**config.mk**
```make
export PLATFORM = asap7
export DESIGN_NAME = ex_muldiv_unit
export DESIGN_NICKNAME = d
export VERILOG_FILES = /design/src/rtl/ex_muldiv_unit.sv
export SDC_FILE = /design/constraint.sdc
export NUM_CORES = 1
export LEC_CHECK = 0
export ABC_AREA = 1
export BUFFER_PORTS_ARGS = -buffer_cell BUFx4_ASAP7_75t_R
export CORE_UTILIZATION = 69
export CORNER = WC
export CTS_BUF_LIST = BUFx4_ASAP7_75t_R
export CTS_CLUSTER_DIAMETER = 50
export DETAILED_ROUTE_END_ITERATION = 16
export MAX_ROUTING_LAYER = M5
export PLACE_DENSITY = 0.9
export SLEW_MARGIN = 10
export SYNTH_ARGS = -nofsm -noshare
export SYNTH_HDL_FRONTEND = slang
export SYNTH_SLANG_ARGS = --single-unit
export TNS_END_PERCENT = 30
```
**constraint.sdc**
```tcl
# times in ps, capacitances in fF
create_clock -name clk -period 2180 [get_ports clk]
set_input_delay 109 -clock clk [delete_from_list [all_inputs] [get_ports clk]]
set_output_delay 109 -clock clk [all_outputs]
set_load 1 [all_outputs]
```
**src/rtl/ex_muldiv_unit.sv**
```systemverilog
// Radix-2 iterative multiply/divide unit for the EX stage; owns HI/LO and stalls the front end.
// Optional build macro MULDIV_EARLY_EXIT_EN lets multiplies finish as soon as the remaining multiplier bits are zero.
module ex_muldiv_unit #(
    parameter int WIDTH = 32,
    parameter int CNT_W = 5
) (
    input  logic             clk,
    input  logic             rst,
    input  logic             iStart,
    input  logic [1:0]       iOp,
    input  logic [WIDTH-1:0] iRegOut1,
    input  logic [WIDTH-1:0] iRegOut2,
    input  logic             iFlush,
    output logic [WIDTH-1:0] oHi,
    output logic [WIDTH-1:0] oLo,
    output logic             oBusy,
    output logic             oDone,
    output logic             oStall
);

    typedef enum logic [1:0] {
        IDLE,
        BUSY,
        DONE
    } state_e;

    state_e             state_q, state_d;
    logic [CNT_W-1:0]   cnt_q, cnt_d;
    logic [2*WIDTH-1:0] acc_q, acc_d;
    logic [WIDTH-1:0]   operand_q, operand_d;
    logic [WIDTH-1:0]   dividend_q, dividend_d;
    logic               isDiv_q, isDiv_d;
    logic               negRes_q, negRes_d;
    logic               negRem_q, negRem_d;
    logic               divZero_q, divZero_d;
    logic [WIDTH-1:0]   hi_q, hi_d;
    logic [WIDTH-1:0]   lo_q, lo_d;

    logic               signedOp;
    logic               signA;
    logic               signB;
    logic [WIDTH-1:0]   absA;
    logic [WIDTH-1:0]   absB;

    logic [WIDTH:0]     mulSum;
    logic [2*WIDTH-1:0] mulNext;
    logic [2*WIDTH:0]   divShift;
    logic [WIDTH:0]     divDiff;
    logic [2*WIDTH-1:0] divNext;
    logic [2*WIDTH-1:0] stepNext;
    logic [2*WIDTH-1:0] finalAcc;
    logic               lastIter;
    logic [2*WIDTH-1:0] signedProd;
    logic [WIDTH-1:0]   resultHi;
    logic [WIDTH-1:0]   resultLo;

    // Only mult/div (iOp[0]==0) treat operands as two's complement.
    assign signedOp = ~iOp[0];
    assign signA    = signedOp & iRegOut1[WIDTH-1];
    assign signB    = signedOp & iRegOut2[WIDTH-1];
    assign absA     = signA ? -iRegOut1 : iRegOut1;
    assign absB     = signB ? -iRegOut2 : iRegOut2;

    assign mulSum   = {1'b0, acc_q[2*WIDTH-1:WIDTH]} + (acc_q[0] ? {1'b0, operand_q} : '0);
    assign mulNext  = {mulSum, acc_q[WIDTH-1:1]};

    // Restoring divide: remainder lives in the upper half, quotient bits shift into the lower half.
    assign divShift = {acc_q, 1'b0};
    assign divDiff  = divShift[2*WIDTH:WIDTH] - {1'b0, operand_q};
    assign divNext  = divDiff[WIDTH] ? divShift[2*WIDTH-1:0]
                                     : {divDiff[WIDTH-1:0], divShift[WIDTH-1:1], 1'b1};
    assign stepNext = isDiv_q ? divNext : mulNext;

`ifdef MULDIV_EARLY_EXIT_EN
    logic [WIDTH-2:0] restMask;
    logic             mulRestZero;

    // Once the unconsumed multiplier bits are zero, the product is the partial sum shifted into place.
    assign restMask    = ~({(WIDTH-1){1'b1}} << cnt_q);
    assign mulRestZero = (acc_q[WIDTH-1:1] & restMask) == '0;
    assign lastIter    = (cnt_q == '0) | (~isDiv_q & mulRestZero);
    assign finalAcc    = isDiv_q ? stepNext : (mulNext >> cnt_q);
`else
    assign lastIter    = (cnt_q == '0);
    assign finalAcc    = stepNext;
`endif

    assign signedProd = negRes_q ? -finalAcc : finalAcc;

    // Sign correction and the divide-by-zero override applied to the final iteration's value.
    always_comb begin : fixUp
        resultHi = signedProd[2*WIDTH-1:WIDTH];
        resultLo = signedProd[WIDTH-1:0];
        if (isDiv_q) begin
            if (divZero_q) begin
                resultHi = dividend_q;
                resultLo = '1;
            end else begin
                resultHi = negRem_q ? -finalAcc[2*WIDTH-1:WIDTH] : finalAcc[2*WIDTH-1:WIDTH];
                resultLo = negRes_q ? -finalAcc[WIDTH-1:0] : finalAcc[WIDTH-1:0];
            end
        end
    end

    always_comb begin : nextState
        state_d    = state_q;
        cnt_d      = cnt_q;
        acc_d      = acc_q;
        operand_d  = operand_q;
        dividend_d = dividend_q;
        isDiv_d    = isDiv_q;
        negRes_d   = negRes_q;
        negRem_d   = negRem_q;
        divZero_d  = divZero_q;
        hi_d       = hi_q;
        lo_d       = lo_q;
        case (state_q)
            IDLE, DONE: begin
                state_d = IDLE;
                if (iStart && !iFlush) begin
                    state_d    = BUSY;
                    cnt_d      = CNT_W'(WIDTH - 1);
                    isDiv_d    = iOp[1];
                    negRes_d   = signA ^ signB;
                    negRem_d   = signA;
                    divZero_d  = iOp[1] & (iRegOut2 == '0);
                    dividend_d = iRegOut1;
                    if (iOp[1]) begin
                        operand_d = absB;
                        acc_d     = {{WIDTH{1'b0}}, absA};
                    end else begin
                        operand_d = absA;
                        acc_d     = {{WIDTH{1'b0}}, absB};
                    end
                end
            end
            BUSY: begin
                if (iFlush) begin
                    state_d = IDLE;
                end else begin
                    acc_d = stepNext;
                    cnt_d = cnt_q - CNT_W'(1);
                    if (lastIter) begin
                        state_d = DONE;
                        cnt_d   = '0;
                        hi_d    = resultHi;
                        lo_d    = resultLo;
                    end
                end
            end
            default: state_d = IDLE;
        endcase
    end

    always_ff @(posedge clk or posedge rst) begin : stateReg
        if (rst) begin
            state_q    <= IDLE;
            cnt_q      <= '0;
            acc_q      <= '0;
            operand_q  <= '0;
            dividend_q <= '0;
            isDiv_q    <= 1'b0;
            negRes_q   <= 1'b0;
            negRem_q   <= 1'b0;
            divZero_q  <= 1'b0;
            hi_q       <= '0;
            lo_q       <= '0;
        end else begin
            state_q    <= state_d;
            cnt_q      <= cnt_d;
            acc_q      <= acc_d;
            operand_q  <= operand_d;
            dividend_q <= dividend_d;
            isDiv_q    <= isDiv_d;
            negRes_q   <= negRes_d;
            negRem_q   <= negRem_d;
            divZero_q  <= divZero_d;
            hi_q       <= hi_d;
            lo_q       <= lo_d;
        end
    end

    assign oHi    = hi_q;
    assign oLo    = lo_q;
    assign oBusy  = (state_q == BUSY);
    assign oDone  = (state_q == DONE);
    assign oStall = oBusy | (iStart & (state_q == BUSY));

endmodule

```
# Yosys cells after proc, flatten, opt, wreduce, memory -nomap -nowiden
# Cells that the tools add are included.
[word_totals]
regBits = 203
in_bits = 70
output_inout_bits = 67
word_cells = 67
[classes]
addsub = 8
eq_ne = 5
n_mux = 25
bitwise_logic = 8
reduce_logical = 10
[ops]
columns = ["op", "count"]
rows = [
  ["32-bit two-way mux", 11],
  ["64-bit two-way mux", 5],
  ["32-bit negator", 4],
  ["64-bit one-hot mux with 2 select lines", 1],
  ["64-bit negator", 1],
  ["32-bit by 32-bit adder with 33-bit output", 1],
  ["33-bit by 32-bit subtractor with 33-bit output", 1],
  ["32-bit zero test", 1],
  ["5-bit two-way mux", 3],
  ["5-bit one-hot mux with 2 select lines", 1],
  ["3-bit AND reduction", 2],
  ["5-bit zero test", 1],
  ["5-bit by 1-bit subtractor with 5-bit output, second input constant", 1],
  ["1-bit AND", 4],
  ["2-bit two-way mux", 2],
  ["2-bit inequality test, second input constant", 2],
  ["2-bit one-hot mux with 2 select lines", 1],
  ["3-bit by 2-bit inequality test with 1-bit output, second input constant", 1],
  ["2-bit by 1-bit == test with 1-bit output, second input constant", 1],
  ["2-bit == test, second input constant", 1],
  ["2-bit zero test", 1],
  ["1-bit NOT", 2],
  ["2-bit AND reduction", 1],
  ["2-bit nonzero test", 1],
  ["other kinds (6)", 6],
]

# Longest topological paths before layout
# Gate-level depths: netlist (run 1).
[depth]
depth_word = 7
mapped_depth = 25
mapped_depth_nobuf = 23

# Worst setup path before layout (run 1)
# OpenSTA, ideal clock, no wires.
[synth_timing]
path_kind = "register to register"
from = "reg acc_q[0]"
to = "reg hi_q[31] (netlist: oHi[31])"
setup_ps = 36.6
arrival_ps = 916.2
required_time_ps = 2143.4
setup_slack_ps = 1227.2
path_stages_with_launch = 23
n_path_buf = 3
period_less_slack_ps = 952.8
path_cell_list = "DFFASRHQNx1 -> BUFx4f -> BUFx4f -> BUFx2 -> NOR2x1 -> INVx1 -> FAx1 -> AOI211x1 -> NOR2x1 -> AOI21x1 -> OAI21x1 -> AOI21x1 -> OAI21x1 -> NOR2x1 -> AOI21x1 -> NOR2x1 -> NAND2x1 -> NOR2x1 -> AOI21x1 -> NOR3x1 -> AOI21x1 -> OAI21x1 -> AOI21x1"
[synth_between]
elab_chain_len = 7
word_cells_on_any_way = 10
cone_classes = "add/sub: 3; mux: 7"
[synth_lines]
columns = ["element", "line_no", "source"]
rows = [
  ["from (decl)", "29", "logic [2*WIDTH-1:0] acc_q, acc_d;"],
  ["from (signal assigned)", "159", "acc_q <= '0;"],
  ["from (signal assigned)", "171", "acc_q <= acc_d;"],
  ["32-bit two-way mux", "64", "assign mulSum = {1'b0, acc_q[2*WIDTH-1:WIDTH]} + (acc_q[0] ? {1'b0, operand_q} : '0);"],
  ["32-bit by 32-bit adder with 33-bit output", "64", ""],
  ["64-bit two-way mux *", "72", "assign stepNext = isDiv_q ? divNext : mulNext;"],
  ["32-bit negator", "99", "resultHi = negRem_q ? -finalAcc[2*WIDTH-1:WIDTH] : finalAcc[2*WIDTH-1:WIDTH];"],
  ["32-bit two-way mux", "99", ""],
  ["32-bit two-way mux", "95", "if (divZero_q) begin"],
  ["32-bit two-way mux *", "94", "if (isDiv_q) begin"],
  ["to (signal assigned)", "178", "hi_q <= hi_d;"],
  ["to (decl)", "36", "logic [WIDTH-1:0] hi_q, hi_d;"],
]
# Every way passes the cells marked *; elsewhere a longest branch is shown, timed or not.
# A chain may end at the register's enable or synchronous reset.

# Worst setup path in the final report (run 1)
[layout_timing]
from = "reg operand_q[1]"
to = "reg hi_q[29] (netlist: oHi[29])"
[layout_between]
elab_chain_len = 7
word_cells_on_any_way = 11
cone_classes = "add/sub: 4; mux: 7"
[layout_lines]
columns = ["element", "line_no", "source"]
rows = [
  ["from (decl)", "30", "logic [WIDTH-1:0] operand_q, operand_d;"],
  ["from (signal assigned)", "172", "operand_q <= operand_d;"],
  ["33-bit by 32-bit subtractor with 33-bit output or 32-bit two-way mux (tied branches)", "69, 64", ""],
  ["64-bit two-way mux or 32-bit by 32-bit adder with 33-bit output (tied branches)", "70, 64", ""],
  ["64-bit two-way mux *", "72", ""],
  ["32-bit negator", "99", ""],
  ["32-bit two-way mux", "99", ""],
  ["32-bit two-way mux", "95", ""],
  ["32-bit two-way mux *", "94", ""],
]
# Marked as above.

==> results.sh, run 1 <==
export IMPL_setup_viol=0
export IMPL_dr_pass1_iters=4
export IMPL_final_cells=3606
export IMPL_finalHoldViolCount=0
export IMPL_grt_overflow=0
export IMPL_cp_start_kind="flop"
export IMPL_num_antenna_cells=0
export IMPL_vdd_drop_max_mv=1.38
export IMPL_fin_tns_setup_ps=0
export IMPL_m4_length_mm=1.81
export IMPL_grtUsageTotal_pct=25.2
export IMPL_m2_length_mm=2.81
export IMPL_fin_crit_sh_pct=55.7
export IMPL_grt_pass1_wl_mm=14.9
export IMPL_power_density_mw_per_mm2=2380
export IMPL_rows=84
export IMPL_ys_ff_latch=203
export IMPL_postCtsSetupBuffers=0
export IMPL_post_cts_resized=0
export IMPL_p_total_uw=918
export IMPL_syn_inst=3137
export IMPL_routed_via_count=30000
export IMPL_async_reset_ff_share_pct=100
export IMPL_first_iter_violations=783
export IMPL_drc=0
export IMPL_wl_m3_mm=5.09
export IMPL_core_area_um2=517
export IMPL_ys_warn_count=1
export IMPL_die_h_um=24.9
export IMPL_rsz0062_at_grt="false"
export IMPL_hp_class="in2reg"
export IMPL_synth_simple_area_share_pct=29.6
export IMPL_gp_congestion=0.883
export IMPL_multi_input_area_um2=250
export IMPL_netlist_area_um2=361
export IMPL_avgSynthCellArea_um2=0.115
export IMPL_cts_hold_buf=0
export IMPL_die_area_um2=618
export IMPL_skew_ps=13.1
export IMPL_nFillCells=2443
export IMPL_wl_per_cell_um=2.79
export IMPL_synth_comb_area_leader="compound AO/OA/AOI/OAI gates"
export IMPL_cap_violations=0
export IMPL_grt_pass1_vias=26500
export IMPL_cts_buffers=38
export IMPL_die_w_um=24.9
export IMPL_root_buffer="BUFx4"
export IMPL_start_util_pct=69.8
export IMPL_layout_commonest_cell="NOR2x1"
export IMPL_h_tree_depth=2
export IMPL_portBuffers=136
export IMPL_seq_area_frac_synth_pct=21.3
export IMPL_whs_ps=10.6
export IMPL_synth_cell_types=45
export IMPL_synth_compound_area_share_pct=31.7
export IMPL_synth_adder_area_share_pct=0.186
export IMPL_seq_area_um2=77.0
export IMPL_drive_above_1_share_pct=19.0
export IMPL_final_cell_mix="NOR2x1 (458), INVx1 (438), NAND2x1 (399)"
export IMPL_synthFlopType="DFFASRHQNx1"
export IMPL_clock_path_buffers=3
export IMPL_syn2layout_area_growth_pct=6.89
export IMPL_worst_slew_pin_transition_ps=280
export IMPL_max_freq_mhz=824
export IMPL_critPathMaxFanout=32
export IMPL_clock_latency_ps=150
export IMPL_outcome="complete, no violations"
export IMPL_ant_nets=0
export IMPL_yosys_area_share_xor_xnor_pct=7.89
export IMPL_dp_hpwl_mm=8.17
export IMPL_cts_tree="built"
export IMPL_arrival_ps=1327
export IMPL_drv_slew=0
export IMPL_place_inst=3521
export IMPL_totalWireLength_mm=10.1
export IMPL_clkTransAtPathRegs_ps=28
export IMPL_clock_sinks=203
export IMPL_relSlewSlack_pct=12.5
export IMPL_finalCriticalPeriod_ps=1214
export IMPL_grt_max_degree=70
export IMPL_cellLeakagePower_uw=3.90
export IMPL_final_util_pct=74.6
export IMPL_crit_type="reg2reg"
export IMPL_critPathCaptureType="flop"
export IMPL_crit_required_ps=2293
export IMPL_fin_nets=3488
export IMPL_num_io_pins=137
export IMPL_viasPerCell=8.31
==> metrics by stage <==
stage	cell area [um^2]	setup slack, ps
2_1_floorplan	369	1090
3_3_place_gp	378	1029
3_5_place_dp	378	1007
4_1_cts	384	999
5_1_grt	386	928
6_report	386	966
==> cells in the mapped netlist (14+ instances only) <==
cell type,count,area share [%]
XOR2x2,143,6.4
NOR2x1,458,11
NOR3x1,33,1.5
BUFx3,25,0.61
AO221x1,38,1.5
OA21x2,76,2.2
AOI22x1,41,1.7
DFFASRHQNx1,203,21
AO22x1,34,1.2
INVx2,16,0.26
BUFx2,104,2.1
AO21x1,181,4.4
OAI21x1,252,8.2
AO32x1,30,0.97
AOI21x1,328,11
NAND2x2,14,0.57
NOR2x2,15,0.61
XNOR2x2,30,1.3
OR3x1,21,0.51
NAND2x1,399,9.7
INVx1,443,5.4
AND3x1,54,1.3
AND2x2,82,2.0
NAND3x1,35,1.6
==> worst max-delay path: stages (launching register included) <==
cell and delay (ps):
DFFASRHQNx1 143, INVx1 65, FAx1 69, INVx1 42, NOR2x1 25, OAI21x1 18, OAI21x1 35, NAND2x1 22
AOI21x1 28, OAI21x1 46, NAND2x2 109, BUFx3 131, NOR2x1 58, INVx1 31, AOI21x1 37, NAND2x1 46
NOR2x1 39, NAND2x1 49, OAI21x1 24, AND2x2 46, NAND2x1 25, OR2x2 37, NAND2x1 16, AOI21x1 18
==> power by group <==
group | switching [uW] | total (uW) | leakage (uW) | internal, uW
registers | 28.5 | 123 | 0.466 | 93.7
clock network | 34.8 | 67.3 | 0.0908 | 32.5
logic | 473 | 728 | 3.34 | 252
==> logic make-up (layout without fill, tap and decap cells) <==
logic type | Yosys count | count (layout)
xor gates and xnor gates | 177 | 177
AOI/OAI and AO/OA | 1003 | 1003
buffers and inverters | 610 | 709
and+or+nand+nor | 1139 | 1139
other | 1 | 203
DFF | 203 | 203
adders and majority gates | 4 | 4
==> final timing paths <==
kind                            cells after the start  slack [ps]                   endpoint                startpoint
worst min-delay path                                2          11  dividend_q[2]$_DFFE_PP0P_               iRegOut1[2]
worst max-delay path                               23         966        oHi[29]$_DFFE_PP0P_  operand_q[1]$_DFFE_PP0P_
max in group asynchronous                           4        1776  operand_q[28]$_DFFE_PP0P_                       rst
worst min register to register                      1          83        oLo[23]$_DFFE_PP0P_       oLo[23]$_DFFE_PP0P_
min in group asynchronous                           2          35         oLo[8]$_DFFE_PP0P_                       rst
worst max register to register                     23         966        oHi[29]$_DFFE_PP0P_  operand_q[1]$_DFFE_PP0P_
==> per-layer routing <==
| metal | track usage, % | vias to the layer above | part of all wire [%] |
|---|---|---|---|
| M1 | - | 10600 | - |
| M2 | 42.8 | 15800 | 28 |
| M3 | 41.2 | 3235 | 51 |
| M4 | 5.68 | 346 | 18 |
| M5 | 4.08 | 0 | 3.5 |
| M6 | - | 0 | 0 |
| M7 | - | - | 0 |
==> cell type report <==
class,count,area share [%]
inverters,459,5.31
clock inverters,13,0.204
flip-flops and latches,203,20.0
well taps,168,1.27
clock buffers,49,1.30
multi-input cells,2323,64.9
repair buffers,188,4.70
tie cells,203,2.30
==> flip-flops by register name, indices dropped and copies added, names as in the netlist <==
signal / count
acc_q: 64
state_q: 2
cnt_q: 5
negRem_q: 1
oLo: 32
oHi: 32
isDiv_q: 1
dividend_q: 32
divZero_q: 1
operand_q: 32
negRes_q: 1
(Power assumes the default switching activity.)
==> run 2: changes to the inputs <==
- CORE_UTILIZATION: 69 -> 58
- PLACE_DENSITY: 0.9 -> 0.81
- clock period: 2180 -> 1070 ps (I/O delays scaled with it)
==> run 2 against run 1 <==
  * Design area grew 3.7%
  * Non-clock buffer count grew 166
  * Fmax grew 19%
  * Via count grew 1.5%
  * Register-to-register slack lost 920 ps
  * Critical path type unchanged
  * Critical endpoint is now oHi[25]$_DFFE_PP0P_
  * Largest cell class unchanged
  * Largest power group unchanged
  * Highest routed layer unchanged
==> results.sh, run 2 (synthesis results as in run 1) <==
export IMPL_rsz0062_at_grt="false"
export IMPL_grt_max_degree=74
export IMPL_portBuffers=136
export IMPL_p_total_uw=1930
export IMPL_dp_hpwl_mm=8.67
export IMPL_share_comb_of_total_power_pct=79.8
export IMPL_hold_end="acc_q[20]$_DFFE_PP0P_"
export IMPL_fin_crit_sh_pct=95.4
export IMPL_cp_start_kind="flop"
export IMPL_internal_power_uw=810
export IMPL_crit_type="reg2reg"
export IMPL_ant_nets=0
export IMPL_fin_nets=3657
export IMPL_top_register="acc_q"
export IMPL_critPathMaxFanout=25
export IMPL_viasPerCell=8.02
export IMPL_clock_path_buffers=3
export IMPL_num_antenna_cells=0
export IMPL_wl_per_cell_um=2.85
export IMPL_layout_commonest_cell="NOR2x1"
export IMPL_skew_ps=16.3
export IMPL_syn2layout_area_growth_pct=10.8
export IMPL_grtUsageTotal_pct=22.6
export IMPL_gp_congestion=0.781
export IMPL_h_tree_depth=2
export IMPL_die_h_um=26.9
export IMPL_worst_slew_pin_transition_ps=259
export IMPL_clkPwrFrac_pct=7.7
export IMPL_die_w_um=26.9
export IMPL_routed_via_count=30400
export IMPL_core_area_um2=618
export IMPL_max_freq_mhz=980
export IMPL_cellLeakagePower_uw=4.11
export IMPL_hp_class="in2reg"
export IMPL_m2_length_mm=3.19
export IMPL_worstReg2RegEnd="oHi[25]$_DFFE_PP0P_"
export IMPL_num_io_pins=137
export IMPL_p_sw_share_pct=57.9
export IMPL_final_cell_mix="NOR2x1 (458), INVx1 (438), NAND2x1 (399)"
export IMPL_outcome="complete, no violations"
export IMPL_clkTransAtPathRegs_ps=32
export IMPL_power_density_mw_per_mm2=4830
export IMPL_relSlewSlack_pct=19.2
export IMPL_finalHoldViolCount=0
export IMPL_seqPwrFrac_pct=12.6
export IMPL_dr_pass1_iters=6
export IMPL_drc=0
export IMPL_hold_depth=4
export IMPL_grt_overflow=0
export IMPL_finalCriticalPeriod_ps=1021
export IMPL_rows=92
export IMPL_vdd_drop_max_mv=2.45
export IMPL_r2r_slack_ps=49
export IMPL_wl_m3_mm=5.23
export IMPL_fin_tns_setup_ps=0
export IMPL_start_util_pct=58.3
export IMPL_crit_required_ps=1189
export IMPL_post_cts_resized=0
export IMPL_drv_slew=0
export IMPL_root_buffer="BUFx4"
export IMPL_setup_viol=0
export IMPL_arrival_ps=1139
export IMPL_cts_tree="built"
export IMPL_min_from="iRegOut2[20]"
export IMPL_first_iter_violations=821
export IMPL_largest_reg_flops=64
export IMPL_reg2regPathDepth=19
export IMPL_cts_buffers=41
export IMPL_grt_pass1_wl_mm=15.6
export IMPL_die_area_um2=726
export IMPL_r2r_start="acc_q[46]$_DFFE_PP0P_"
export IMPL_grt_pass1_vias=26300
export IMPL_drive_above_1_share_pct=22.8
export IMPL_cap_violations=0
export IMPL_m4_length_mm=1.84
export IMPL_p_sw_uw=1120
export IMPL_critPathCaptureType="flop"
export IMPL_clock_latency_ps=154
export IMPL_totalWireLength_mm=10.8
export IMPL_clock_sinks=203
## run 2: cell count changes in the layout (fill, tap and decap cells not counted)
cell | previous run | this run
BUFx2 | 38 | 198
BUFx6f | 1 | 7
BUFx16f | 0 | 1
BUFx24 | 0 | 1
BUFx5 | 5 | 6
INVx3 | 2 | 1
BUFx4 | 185 | 192
BUFx3 | 6 | 5
INVx2 | 29 | 27
BUFx4f | 2 | 0
## run 2: final cells by class
type | count | area, um^2
clock inverter | 10 | 0.598
clock buffer | 56 | 5.72
tap | 184 | 5.37
fill | 3236 | 219
inverter | 459 | 20.5
timing repair buffer | 354 | 31.2
sequential | 203 | 77.0
tie | 203 | 8.88
multi-input combinational | 2323 | 250
## run 2: power groups by stage
stage	Combinational, uW	Sequential [uW]	Clock, uW
finish	1540	243	148
global route	1580	244	155
CTS	1510	241	146
detailed placement	1500	244	0
global placement	1490	243	0
floorplan	1310	225	0
## run 2: critical path: stages (launching register included)
cell and delay, ps:
DFFASRHQNx1 129, INVx1 70, NAND2x1 42, AOI21x1 35
AOI21x1 37, OAI21x1 40, OAI21x1 50, NAND3x2 39
NAND2x2 69, BUFx6f 70, NOR2x1 38, OAI21x1 57
NOR2x1 56, NAND2x1 49, NOR2x1 34, NAND2x1 34
OAI21x1 23, XOR2x2 60, OAI21x1 16, AOI21x1 20
## run 2: how the worst max path moves through the flow
| stage | endpoint | cells after the start | from | slack, ps |
|---|---|---|---|---|
| floorplan | acc_q[0]$_DFFE_PP0P_ | 1 | rst | 36 |
| finish | oHi[25]$_DFFE_PP0P_ | 19 | acc_q[46]$_DFFE_PP0P_ | 49 |
| global route | oHi[25]$_DFFE_PP0P_ | 20 | acc_q[46]$_DFFE_PP0P_ | 26 |
| detailed placement | oHi[25]$_DFFE_PP0P_ | 20 | acc_q[46]$_DFFE_PP0P_ | 82 |
| CTS | oHi[25]$_DFFE_PP0P_ | 20 | acc_q[46]$_DFFE_PP0P_ | 72 |
| global placement | oHi[25]$_DFFE_PP0P_ | 20 | acc_q[46]$_DFFE_PP0P_ | 96 |
## run 2: timing repair
action                                 CTS  global route
endpoints found under the hold margin  123            26
hold buffers                            99            26
setup buffers                            0             0
## run 2: metal layers
layer  vias up  share of wire, %  GRT usage, %
M1       10900                 -             -
M2       16300                29          37.9
M3        2829                48          35.5
M4         325                17          6.21
M5           0               5.2          5.46
M6           0                 0             -
M7           -                 0             -
## run 2: stage by stage
| step | hold slack, ps | utilization (%) | area [um^2] | setup slack [ps] | cells |
|---|---|---|---|---|---|
| final | 7.08 | 64.6 | 400 | 49.2 | 3792 |
| after detailed placement | 83.2 | 62.0 | 383 | 82.2 | 3599 |
| after floorplan | 64.1 | - | 369 | 35.9 | 3339 |
| after global placement | 82.5 | 62.0 | 383 | 95.6 | 3599 |
| after global routing | 0.0893 | 64.6 | 400 | 26.4 | 3792 |
| after CTS | 0.739 | 64.2 | 397 | 72.2 | 3764 |
==> run 3: changes to the inputs <==
- ABC_AREA: 1 -> 0
==> run 3 against run 2 <==
  * Register-to-register slack got worse by 30 ps
  * Largest cell class unchanged
  * Power shrank 21%
  * Critical endpoint is now oHi[31]$_DFFE_PP0P_
  * Clock power hardly changed
  * Largest power group unchanged
  * Synthesized area fell by 10%
==> results.sh, run 3 <==
export IMPL_outcome="complete, no violations"
export IMPL_totalWireLength_mm=9.63
export IMPL_p_sw_share_pct=45.9
export IMPL_drc=0
export IMPL_reg2regPathDepth=17
export IMPL_cts_buffers=39
export IMPL_root_buffer="BUFx4"
export IMPL_clock_sinks=203
export IMPL_drive_above_1_share_pct=43.6
export IMPL_place_inst=3028
export IMPL_skew_ps=11.9
export IMPL_p_sw_uw=702
export IMPL_internal_power_uw=824
export IMPL_path_cells="BUFx6f -> BUFx6f -> NOR2x1 -> XNOR2x2 -> AO32x1 -> AND2x2 -> OR3x1 -> OA211x2 -> AO21x1 -> XNOR2x2 -> AO22x1 -> AND5x1 -> AND5x1 -> AO21x1 -> XNOR2x2 -> AO21x1 -> AOI22x1"
export IMPL_synth_most_common_cell="AO21x1"
export IMPL_grt_max_degree=92
export IMPL_h_tree_depth=2
export IMPL_synth_area_leaders="DFFASRHQNx1 (24%), XNOR2x2 (10%), AO21x1 (7.0%)"
export IMPL_hp_class="in2reg"
export IMPL_top_register="acc_q"
export IMPL_netlist_area_um2=325
export IMPL_gp_congestion=0.774
export IMPL_routed_via_count=28400
export IMPL_final_cell_mix="AO21x1 (261), BUFx2 (248), XNOR2x2 (210)"
export IMPL_nFillCells=2752
export IMPL_crit_type="reg2reg"
export IMPL_final_area_um2=363
export IMPL_pre_cts_ws_ps=36.4
export IMPL_clock_path_buffers=3
export IMPL_die_h_um=25.7
export IMPL_dr_pass1_iters=4
export IMPL_max_stage_delay_ps=116
export IMPL_layout_commonest_cell="AO21x1"
export IMPL_rows=87
export IMPL_critPathCaptureType="flop"
export IMPL_arrival_ps=1159
export IMPL_max_freq_mhz=951
export IMPL_cap_violations=0
export IMPL_postPlaceCellArea_um2=348
export IMPL_cellLeakagePower_uw=4.03
export IMPL_ant_nets=0
export IMPL_grt_pass1_wl_mm=14.1
export IMPL_synth_top_area_share_pct=23.7
export IMPL_setup_ws_ps=18.8
export IMPL_ys_warn_count=1
export IMPL_share_comb_of_total_power_pct=74.3
export IMPL_portBuffers=136
export IMPL_dp_hpwl_mm=7.40
export IMPL_r2r_start="acc_q[0]$_DFFE_PP0P_"
export IMPL_critPathMaxFanout=36
export IMPL_fin_nets=3086
export IMPL_clkPwrFrac_pct=9.7
export IMPL_ys_ff_latch=203
export IMPL_yosysTopAreaCell="DFFASRHQNx1"
export IMPL_final_util_pct=65.5
export IMPL_grt_pass1_vias=24400
export IMPL_core_area_um2=554
export IMPL_r2r_slack_ps=19
export IMPL_die_area_um2=658
export IMPL_num_antenna_cells=0
export IMPL_cp_slowest_cell="DFFASRHQNx1"
export IMPL_p_total_uw=1530
export IMPL_syn2layout_area_growth_pct=11.9
export IMPL_finalCriticalPeriod_ps=1051
export IMPL_power_density_mw_per_mm2=4210
export IMPL_grtUsageTotal_pct=21.9
export IMPL_largest_reg_flops=64
export IMPL_avgSynthCellArea_um2=0.126
export IMPL_viasPerCell=8.84
export IMPL_cp_start_kind="flop"
export IMPL_synthFlopType="DFFASRHQNx1"
export IMPL_crit_required_ps=1178
export IMPL_crit_start="acc_q[0]$_DFFE_PP0P_"
export IMPL_final_cells=3214
export IMPL_cts_tree="built"
export IMPL_fin_crit_sh_pct=98.2
export IMPL_wl_per_cell_um=3.00
export IMPL_syn_inst=2582
export IMPL_rsz0062_at_grt="false"
export IMPL_relSlewSlack_pct=14.2
export IMPL_first_iter_violations=924
export IMPL_min_from="iRegOut2[0]"
export IMPL_synth_cell_types=44
export IMPL_grt_overflow=0
export IMPL_finalHoldViolCount=0
export IMPL_hold_depth=5
export IMPL_start_util_pct=58.6
export IMPL_yosys_top_cells_count="AO21x1 (261), XNOR2x2 (210), DFFASRHQNx1 (203), AND2x2 (196), BUFx2 (190)"
export IMPL_worst_slew_pin_transition_ps=275
export IMPL_num_io_pins=137
export IMPL_setup_viol=0
export IMPL_clock_latency_ps=151
export IMPL_clkTransAtPathRegs_ps=28
export IMPL_seqPwrFrac_pct=16.0
export IMPL_die_w_um=25.7
export IMPL_async_reset_ff_share_pct=100
export IMPL_vdd_drop_max_mv=1.62
export IMPL_seq_area_frac_synth_pct=23.7
export IMPL_drv_slew=0
[run 3: logic make-up (layout without fill, tap and decap cells)]
kind of cell               count (synthesis)  count (layout)  share of synthesized area [%]
DFF                                      203             203                           23.7
and+or+nand+nor                          817             817                           23.2
adders and majority gates                 27              27                           1.14
other                                      1             203                         0.0135
xor gates and xnor gates                 278             278                           13.7
buffers and inverters                    395             650                           7.37
AOI/OAI and AO/OA                        861             862                           30.9
[run 3: routing by layer]
layer	vias up	global-route usage [%]	wire, um
M1	9850	-	-
M2	15200	38.2	2890
M3	2990	33.1	4550
M4	374	6.27	1740
M5	0	4.96	445
M6	0	-	0
M7	-	-	0
[run 3: timing repair]
| action | in CTS | in global routing |
|---|---|---|
| setup buffers | 0 | 0 |
| gates resized for setup | 0 | 3 |
| hold endpoints to repair | 103 | 11 |
| hold buffers | 108 | 10 |
| endpoints found under the setup margin | 0 | 6 |
[run 3: final timing paths]
path	end
worst max-delay path	oHi[31]$_DFFE_PP0P_
worst min-delay path	operand_q[0]$_DFFE_PP0P_
worst max register to register	oHi[31]$_DFFE_PP0P_
worst min register to register	oLo[6]$_DFFE_PP0P_
max in group asynchronous	operand_q[16]$_DFFE_PP0P_
min in group asynchronous	oHi[6]$_DFFE_PP0P_
[run 3: layout make-up]
type / count / area, um^2 / share of cell area, %
tie: 203 / 8.88 / 2.44
clock buffer: 57 / 5.82 / 1.60
tap: 174 / 5.07 / 1.40
sequential: 203 / 77.0 / 21.2
timing repair buffer: 400 / 33.9 / 9.32
clock inverter: 10 / 0.642 / 0.177
multi-input combinational: 1984 / 224 / 61.6
inverter: 183 / 8.12 / 2.24
[run 3: critical path: cells and delay by family, from the launching register on]
family | cells | cell delay (ps)
AO/OA/AOI/OAI | 7 | 321
buffers and inverters | 2 | 117
AND/OR/NAND/NOR | 5 | 256
flip-flops | 1 | 116
XOR/XNOR | 3 | 177
[run 3: stage by stage]
stage	TNS (ps)	hold slack (ps)
floorplan	-136	68.3
global placement	0	83.2
detailed placement	0	83.6
CTS	0	0.278
global route	0	0.506
finish	0	7.13
[run 3: power by group through the flow]
stage	sequential (uW)	clock (uW)	combinational (uW)
6_report	245	148	1140
5_1_grt	247	155	1160
4_1_cts	243	146	1110
3_5_place_dp	246	0	1100
3_3_place_gp	246	0	1090
2_1_floorplan	226	0	974
